## src/rtl/nd_1to2_pkg.sv

```systemverilog
// nd_1to2_pkg: shared widths, link constants and buffer-state helper for nd_1to2
package nd_1to2_pkg;
  localparam int NS_ADDRESS_SIZE = 8;
  localparam int NS_DATA_SIZE = 8;
  localparam logic NS_ON = 1'b1;
  localparam logic NS_OFF = 1'b0;
  typedef enum logic {BUF_EMPTY, BUF_FULL} buf_state_e;
  function automatic buf_state_e buf_state(input logic req, input logic ack);
    return (req == ack) ? BUF_EMPTY : BUF_FULL;
  endfunction
  function automatic logic bit_toggle(input logic b);
    return b ^ NS_ON;
  endfunction
endpackage

```

## src/rtl/nd_sync2.sv

```systemverilog
// nd_sync2: one-bit two-flop synchronizer with async active-low clear
module nd_sync2 import nd_1to2_pkg::*; (
  input  logic i_clk,
  input  logic reset,
  input  logic d,
  output logic q1,
  output logic q
);
  always_ff @(posedge i_clk or negedge reset)
    if (!reset) {q, q1} <= {NS_OFF, NS_OFF};
    else {q, q1} <= {q1, d};
endmodule

```

## src/rtl/nd_1to2.sv

```systemverilog
// nd_1to2: 2-phase link demux routing one input channel to two buffered outputs by address
module nd_1to2 import nd_1to2_pkg::*; #(
  parameter int ASZ = NS_ADDRESS_SIZE,
  parameter int DSZ = NS_DATA_SIZE,
  parameter int REF_ADDR = 23
) (
  input  logic           i_clk,
  input  logic           reset,
  output logic           ready,
  input  logic [ASZ-1:0] rcv0_addr,
  input  logic [DSZ-1:0] rcv0_dat,
  input  logic           rcv0_req,
  output logic           rcv0_ack,
  output logic [ASZ-1:0] snd0_addr,
  output logic [DSZ-1:0] snd0_dat,
  output logic           snd0_req,
  input  logic           snd0_ack,
  output logic [ASZ-1:0] snd1_addr,
  output logic [DSZ-1:0] snd1_dat,
  output logic           snd1_req,
  input  logic           snd1_ack
);
  logic rq, rq_s1, a0, a0_s1, a1, a1_s1, rdy0, pending, tgt1, free0, free1, take;
  nd_sync2 u_rq (.i_clk(i_clk), .reset(reset), .d(rcv0_req), .q1(rq_s1), .q(rq));
  nd_sync2 u_a0 (.i_clk(i_clk), .reset(reset), .d(snd0_ack), .q1(a0_s1), .q(a0));
  nd_sync2 u_a1 (.i_clk(i_clk), .reset(reset), .d(snd1_ack), .q1(a1_s1), .q(a1));
  // a buffer counts as free on the edge its synced ack catches up, so it can be refilled on that same edge
  always_comb begin
    pending = (rq != rcv0_ack) && (rq_s1 == rq);
    tgt1 = rcv0_addr >= ASZ'(REF_ADDR);
    free0 = (buf_state(snd0_req, a0) == BUF_EMPTY) || (buf_state(snd0_req, a0_s1) == BUF_EMPTY);
    free1 = (buf_state(snd1_req, a1) == BUF_EMPTY) || (buf_state(snd1_req, a1_s1) == BUF_EMPTY);
    take = ready && pending && (tgt1 ? free1 : free0);
  end
  always_ff @(posedge i_clk or negedge reset)
    if (!reset) begin
      {rdy0, ready, rcv0_ack, snd0_req, snd1_req} <= '0;
      {snd0_addr, snd0_dat, snd1_addr, snd1_dat} <= '0;
    end else begin
      rdy0 <= NS_ON;
      ready <= rdy0;
      if (take) begin
        rcv0_ack <= bit_toggle(rcv0_ack);
        if (tgt1) begin
          snd1_addr <= rcv0_addr;
          snd1_dat <= rcv0_dat;
          snd1_req <= bit_toggle(snd1_req);
        end else begin
          snd0_addr <= rcv0_addr;
          snd0_dat <= rcv0_dat;
          snd0_req <= bit_toggle(snd0_req);
        end
      end
    end
endmodule

```

## config.mk

```make
export PLATFORM = ihp-sg13g2
export DESIGN_NAME = nd_1to2
export DESIGN_NICKNAME = d
export VERILOG_FILES = /design/src/rtl/nd_1to2_pkg.sv /design/src/rtl/nd_sync2.sv /design/src/rtl/nd_1to2.sv
export SDC_FILE = /design/constraint.sdc
export NUM_CORES = 1
export LEC_CHECK = 0
export BUFFER_PORTS_ARGS = -buffer_cell sg13g2_buf_1
export CORE_UTILIZATION = 45
export DETAILED_ROUTE_END_ITERATION = 10
export PLACE_DENSITY = 0.73
export SYNTH_ARGS = -nofsm -noshare
export SYNTH_HDL_FRONTEND = slang
export SYNTH_SLANG_ARGS = --single-unit
```

## constraint.sdc

```tcl
create_clock -name i_clk -period 1.4 [get_ports i_clk]
set_input_delay 0.07 -clock i_clk [delete_from_list [all_inputs] [get_ports i_clk]]
set_output_delay 0.07 -clock i_clk [all_outputs]
set_load 0.01 [all_outputs]
```

Word level (Yosys, flattened, before mapping). Index checks and enable logic that the tools add are counted.

Register bits after elaboration: 43. Input bits: 21. Output and inout bits: 36. Logic and storage cells: 34.

$lt $le $gt $ge: 1. Eq/ne operators: 6. Muxes and demuxes: 1. Bitwise logic cells: 4. Reductions and logical operators: 7.

Operators by type and width (count): greater-or-equal comparator 8 x 5 -> 1 bit (second input constant) (1); == test 1 bit (5); NOT 1 bit (4); AND reduction 2 bit (2); logical AND 1 bit (3); logical OR 1 bit (2); 2-to-1 mux 1 bit (1); != test 1 bit (1).

Depth between registers and ports, before layout. Gate-level depths: netlist of the first run.

Word-level depth: 5. Gate-level depth with buffers: 6. Depth with buffers taken out: 5.

Cells and area by module. A second synthesis of the first run with hierarchy kept.

Cell total of the unflattened synthesis: 106. Area, all modules: 3088.1 um2.

By module, submodules not included: nd_1to2 (instances 1, cells each 100, area each 2794.1 um2, sequential area each 1812.6 um2); nd_sync2 (instances 3, cells each 2, area each 98.0 um2, sequential area each 98.0 um2).

Worst setup path before layout of the first run. No wires, ideal clock.

Path kind: register to register. From: reg rcv0_ack. To: reg snd1_addr[0]. Library setup time: 122 ps. Data arrival time: 898 ps. Setup slack: 380 ps. Cell stages (with the launch flop): 7. Path buffers: 2. Cell sequence: dfrbpq_1 nor2b_1 a22oi_1 nor3_2 buf_8 buf_16 mux2_1.

Cells in the longest elaborated chain, start to end: 5.

RTL lines: start: declaration (RTL line nd_1to2.sv:13) `output logic rcv0_ack,`; start signal: assignment (RTL line nd_1to2.sv:43) `rcv0_ack <= bit_toggle(rcv0_ack);`; != test 1 bit (RTL line nd_1to2.sv:29) `pending = (rq != rcv0_ack) && (rq_s1 == rq);`; logical AND 1 bit (RTL line nd_1to2.sv:29); logical AND 1 bit (2 in a row) (RTL line nd_1to2.sv:33) `take = ready && pending && (tgt1 ? free1 : free0);`; AND reduction 2 bit (no line); end signal: assignment (RTL line nd_1to2.sv:45) `snd1_addr <= rcv0_addr;`; end: declaration (RTL line nd_1to2.sv:18) `output logic [ASZ-1:0] snd1_addr,`.

No other way between the ends. A chain may end at the register's enable or synchronous reset.

Worst setup path in the final report of the first run.
From: reg rcv0_ack. To: reg snd1_dat[5].

Cells in the longest elaborated chain, start to end: 5.

RTL lines: != test 1 bit (RTL line nd_1to2.sv:29); logical AND 1 bit (RTL line nd_1to2.sv:29); logical AND 1 bit (2 in a row) (RTL line nd_1to2.sv:33); AND reduction 2 bit (no line); end signal: assignment (RTL line nd_1to2.sv:46) `snd1_dat <= rcv0_dat;`; end: declaration (RTL line nd_1to2.sv:19) `output logic [DSZ-1:0] snd1_dat,`.

No other way between the ends.

==> metrics.yaml, run 1 <==
run_status:
  outcome: "finished clean"
critical_path:
  timing.critical_path.slowest_stage_cell: "nor3_2"
  cp.arrival_ps: 1310
  slowest_stage_delay_cp_ps: 260
  start_kind: "register"
  critical_path.top_delay_family: "simple AND/OR/NAND/NOR gates"
  crit_path_end_kind: "register"
  critPathBufInv: 1
  worst_path_cell_chain: "nor2b_1 -> a22oi_1 -> nor3_2 -> buf_2 -> mux2_1"
  crit-reg2reg-launch: "rcv0_ack"
  critPathKind: "reg2reg"
  worst-endpoint-required_ps: 1510
  worst_setup_path_startpoint: "rcv0_ack"
  critPathMaxFanout: 7
place:
  port_buffers: 56
  finalWeightedCongestion: 0.482
  post-dp-hpwl_mm: 4.17
floorplanning:
  die_width_um: 118
  fp-row-count: 21
  initial_utilization_pct: 47.1
  num_ports: 57
  die_h_um: 118
  die-area_mm2: 0.0139
  core-area_mm2: 0.00655
  tapCellCount: 0
drt:
  vias: 1059
  drt_first_pass_iters: 4
  drc: 0
  avgRoutedWirePerCell_um: 27.0
  first_iter_violations: 77
  detail-route-antenna-nets: 0
  vias_per_cell: 5.57
  drt_wl_total_mm: 5.13
clock_tree:
  clk_sink_count: 43
  maximum_number_of_buffers_from_clock_root_to_sink: 2
  postCtsResizedCells: 0
  clk_pin_slew_worst_paths_ps: 40
  insertion_delay_ps: 220
  tritoncts: "built"
  cts_made_buffers: 9
  clock_tree.root_cell: "buf_4"
  cts_max_level: 3
power:
  p_seq_share_pct: 66.4
  share_comb_of_total_power_pct: 18.8
  vdd_ir_drop_max_mv: 8.94
  p_leak_nw: 203
  total_switching_power_uw: 700
  internal-power_mw: 2.79
  clock_power_share_pct: 14.8
  power.switching_fraction_pct: 20.0
  power.density_cell_area_mw_per_mm2: 949
  power.total_mw: 3.49
synth:
  synth_nets: 127
  synth.top_cell.area_share_pct: 68.2
  synth.distinct_cells: 22
  post-synth-top-count-cell: "dfrbpq_1"
  postSynthAreaPerCell_um2: 29.1
  ys_seq_elements: 43
  yosysWarningCount: 1
  synthTopCellsByArea: "dfrbpq_1 68%, mux2_1 12%, mux2_2 4.5%"
  synth_sequential_area_ratio_pct: 68.2
  syn-cell-area_mm2: 0.00309
  synth_top_area_cell: "dfrbpq_1"
  synth-main-ff-cell: "dfrbpq_1"
  synthesis.instances: 106
  synth_common_cells: "43 x dfrbpq_1, 21 x mux2_1, 7 x mux2_2"
run:
  drv.max_cap_violation_count: 0
grt:
  grt_pass1_wl_mm: 8.07
  grt_start_max_net_pins: 9
  number_of_antenna_violations_at_the_first_check_in_global_routing: 0
  global_route.overflow_total: 0
  grt_pass1_vias: 1177
  track_usage_pct: 5.44
timing:
  number_of_hold_violations_in_the_final_report: 0
  timing.clock.skew_ps: 3.06
  fin_crit_ps: 1200
  slew_headroom_pct: 89.8
  finalSetupViolCount: 0
  unrepaired_setup_endpoints_after_global_routing: "false"
  worst_hold_slack_ps: 29.7
  fraction_of_the_cycle_the_final_worst_path_needs_pct: 85.5
  achievable-frequency_ghz: 0.835
  fanout_violations: 0
  maxSlewViolCount: 0
  worst_slew_pin_slew_ps: 255
  fin_tns_setup_ps: 0
hold_path:
  hold_class: "in2reg"
  timing.hold.worst.start: "rcv0_addr[7]"
layout:
  finish.utilization_pct: 56.1
  layout.filler_cells: 336
  nets: 208
  flow.area_growth_from_synthesis_pct: 19.2
  total_inserted_antenna_cells: 0
  share_of_post_route_cells_with_drive_strength_above_1_pct: 12.1
[layout by cell type (no fill, tap or decap), drive strengths merged, types with 3 or more instances in the layout]
| master | instances |
|---|---|
| buf | 80 |
| dfrbpq | 43 |
| dlygate4sd3 | 3 |
| inv | 6 |
| mux2 | 28 |
| nand2b | 3 |
| nor2b | 6 |
| nor3 | 3 |
[metal layers]
layer | routed length (µm) | GRT usage, %
Metal2 | 2850 | 13.9
Metal3 | 2240 | 8.53
Metal4 | 38 | 0
Metal5 | 0 | 0
[final cells by class]
cell class / instances / area, µm² / share of cell area, %
Sequential cell: 43 / 2110 / 57.2
Multi-Input combinational cell: 57 / 831 / 22.6
Timing Repair Buffer: 74 / 572 / 15.5
Clock buffer: 9 / 131 / 3.55
Clock inverter: 5 / 27.2 / 0.740
Tie cell: 1 / 7.26 / 0.197
Inverter: 1 / 5.44 / 0.148
[timing repair]
item                                   in CTS  in global routing
hold buffers                                3                  0
endpoints found under the hold margin       3                  0
setup buffers                               0                  0
[state kept, by name, indices dropped and copies added (netlist names)]
name / flops
u_a1.q: 1
rcv0_ack: 1
u_a0.q1: 1
u_a1.q1: 1
snd0_req: 1
snd1_dat: 8
snd0_dat: 8
snd0_addr: 8
snd1_addr: 8
u_a0.q: 1
snd1_req: 1
ready: 1
u_rq.q: 1
rdy0: 1
u_rq.q1: 1
[kinds of logic after synthesis]
family          Yosys count  share of synthesized area (%)
flops                    43                           68.2
mux                      28                           16.9
simple gates             21                           7.11
compound gates            5                           1.53
buf+inv                   5                           4.64
xor+xnor                  3                           1.41
other cells               1                          0.235
[worst reg2reg max path, stage delays in order (launching register included)]
cell	delay, ps
dfrbpq_1	210
nor2b_1	110
a22oi_1	130
nor3_2	260
buf_2	200
mux2_1	180
[power groups by stage]
stage	registers (mW)	clock network, mW	logic [mW]
3_5_place_dp	2.35	0	0.670
5_1_grt	2.35	0.568	0.728
3_3_place_gp	2.33	0	0.659
6_report	2.32	0.516	0.656
2_1_floorplan	2.40	0	0.305
4_1_cts	2.33	0.526	0.680
[metrics by stage]
stage	setup slack, ps	instance area (µm²)	instances
after global placement	236	3470	173
after detailed placement	179	3470	173
after CTS	183	3680	190
final	202	3680	190
after floorplan	380	3090	106
after global routing	107	3680	190
[path summary, 6_finish.rpt]
check | end | slack (ps) | depth (start not counted)
worst max-delay path | snd1_dat[5] | 200 | 5
worst min-delay path | snd1_addr[7] | 30 | 3
worst max register to register | snd1_dat[5] | 200 | 5
worst min register to register | ready | 200 | 0
max in group asynchronous | snd0_addr[3] | 850 | 3
min in group asynchronous | snd0_addr[5] | 90 | 1
(Power assumes the default switching activity.)
==> run 2, diff against run 1 <==
--- a/config.mk
+++ b/config.mk
@@ -8,7 +8,7 @@
 export BUFFER_PORTS_ARGS = -buffer_cell sg13g2_buf_1
 export CORE_UTILIZATION = 45
 export DETAILED_ROUTE_END_ITERATION = 10
-export PLACE_DENSITY = 0.73
+export PLACE_DENSITY = 0.76
 export SYNTH_ARGS = -nofsm -noshare
 export SYNTH_HDL_FRONTEND = slang
 export SYNTH_SLANG_ARGS = --single-unit
==> constraint.sdc (replaced) <==
create_clock -name i_clk -period 1.1 [get_ports i_clk]
set_input_delay 0.055 -clock i_clk [delete_from_list [all_inputs] [get_ports i_clk]]
set_output_delay 0.055 -clock i_clk [all_outputs]
set_load 0.01 [all_outputs]
==> run 2 against run 1 <==
Net effect:
- first-iteration DRC count shrank 26%
- count of clock-buffer cells in the layout stayed put
- worst hold slack better by 3.3 ps
- wire length is 0.29% lower
- sequential power grew 27%
- critical path depth unchanged
- cell count increased by 0.53%
- clock power is 25% higher
- clock skew rose by 2.3 ps
- highest routed layer unchanged
==> metrics.yaml, run 2 (synthesis gave the netlist of run 1 again) <==
run_status:
  outcome: "finished clean"
drt:
  routed-wl-metal4_um: 72
  vias: 1026
  vias_per_cell: 5.37
  drt_first_pass_iters: 4
  avgRoutedWirePerCell_um: 26.8
  first_iter_violations: 57
  route.metal3.wl_mm: 2.05
  wl_metal2_mm: 2.99
  drc: 0
  drt_wl_total_mm: 5.12
  detail-route-antenna-nets: 0
clock_tree:
  clk_pin_slew_worst_paths_ps: 50
  tritoncts: "built"
  insertion_delay_ps: 220
  clock_tree.root_cell: "buf_4"
  cts_made_buffers: 9
  cts_max_level: 3
  maximum_number_of_buffers_from_clock_root_to_sink: 2
  clk_sink_count: 43
floorplanning:
  die_h_um: 118
  tapCellCount: 0
  initial_utilization_pct: 47.1
  die-area_mm2: 0.0139
  fp-row-count: 21
  num_ports: 57
  core-area_mm2: 0.00655
  die_width_um: 118
timing:
  maxSlewViolCount: 0
  slew_headroom_pct: 90.9
  fin_tns_setup_ps: 0
  timing.clock.skew_ps: 5.32
  unrepaired_setup_endpoints_after_global_routing: "true"
  fraction_of_the_cycle_the_final_worst_path_needs_pct: 96.1
  worst_slew_pin_slew_ps: 227
  worst_hold_slack_ps: 33.0
  fanout_violations: 0
  achievable-frequency_ghz: 0.946
  finalSetupViolCount: 0
  fin_crit_ps: 1060
  number_of_hold_violations_in_the_final_report: 0
critical_path:
  slowest_stage_delay_cp_ps: 190
  start_kind: "register"
  critical_path.top_delay_family: "simple AND/OR/NAND/NOR gates"
  critPathKind: "reg2reg"
  critPathBufInv: 1
  critPathMaxFanout: 7
  timing.critical_path.slowest_stage_cell: "dfrbpq_1"
  worst_path_cell_chain: "nor2b_1 -> a22oi_1 -> nor3_2 -> buf_2 -> mux2_1"
  setup.reg_to_reg.worst_slack_ps: 40
  cp.arrival_ps: 1160
  worst-endpoint-required_ps: 1210
  crit_path_end_kind: "register"
hold_path:
  hold_class: "in2reg"
layout:
  seq_area_mm2: 0.00211
  layout.filler_cells: 342
  most_frequent_standard_cell_in_the_layout_excluding_fill_and_tap_cells: "buf_1"
  share_of_post_route_cells_with_drive_strength_above_1_pct: 13.6
  design_area_mm2: 0.00371
  nets: 209
  multi_input_area_um2: 831
  most-common-layout-cells: "65 x buf_1, 43 x dfrbpq_1, 21 x mux2_1"
  flow.area_growth_from_synthesis_pct: 20.1
  total_inserted_antenna_cells: 0
power:
  power.switching_fraction_pct: 19.8
  share_comb_of_total_power_pct: 19.2
  p_seq_share_pct: 66.3
  p_leak_nw: 199
  total_switching_power_uw: 880
  vdd_ir_drop_max_mv: 7.16
  clock_power_share_pct: 14.5
  internal-power_mw: 3.56
  power.total_mw: 4.44
  power.density_cell_area_mw_per_mm2: 1200
grt:
  grt_pass1_vias: 1153
  number_of_antenna_violations_at_the_first_check_in_global_routing: 0
  grt_pass1_wl_mm: 8.30
  grt_start_max_net_pins: 9
  global_route.overflow_total: 0
  track_usage_pct: 5.50
place:
  finalWeightedCongestion: 0.482
  port_buffers: 56
  post_dp_cell_area_mm2: 0.00348
  post-dp-hpwl_mm: 4.22
run:
  drv.max_cap_violation_count: 0
==> run 2: metrics by stage <==
stage          cells  setup WS, ps  util [%]
3_5_place_dp     173         -34.6      53.1
3_3_place_gp     173          37.7      53.1
2_1_floorplan    106          80.3         -
5_1_grt          191         -28.9      56.6
6_report         191          42.7      56.6
4_1_cts          190          9.35      56.4
==> run 2: per-layer routing <==
layer	vias up	part of all wire, %	GRT usage [%]
Metal1	568	-	-
Metal2	446	59	15.4
Metal3	12	40	7.58
Metal4	0	1.4	0
Metal5	-	0	0
==> run 2: final cells by class <==
type	count	share of cell area, %
Tie cell	1	0.196
Clock inverter	5	0.734
Inverter	1	0.147
Timing Repair Buffer	75	16.2
Sequential cell	43	56.8
Multi-Input combinational cell	57	22.4
Clock buffer	9	3.52
==> run 2: worst register-to-register path, stage delays in order, from the launching register on <==
cell and delay, ps:
dfrbpq_1 190, nor2b_1 110, a22oi_1 140, nor3_2 160, buf_2 170, mux2_1 180
==> run 2: power by group through the flow <==
stage	registers (mW)	logic, mW	clock network (mW)
final	2.95	0.851	0.646
after global routing	3.00	0.937	0.728
after CTS	2.95	0.875	0.665
after detailed placement	2.98	0.859	0
after global placement	2.95	0.850	0
after floorplan	3.05	0.389	0
==> run 2: final timing paths <==
kind	from	to	depth (start not counted)
hold / removal	rcv0_dat[5]	snd0_dat[5]	2
setup / recovery	ready	snd1_addr[6]	5
setup reg to reg	ready	snd1_addr[6]	5
min in group asynchronous	reset	snd1_req	1
hold reg to reg	rdy0	ready	0
max in group asynchronous	reset	snd1_dat[1]	3
==> run 2: timing repair <==
action	in CTS	in global routing
setup buffers	0	1
setup endpoints to repair	13	17
gates resized for setup	2	1
pin swaps	0	1
hold buffers	3	0
endpoints found under the hold margin	3	0
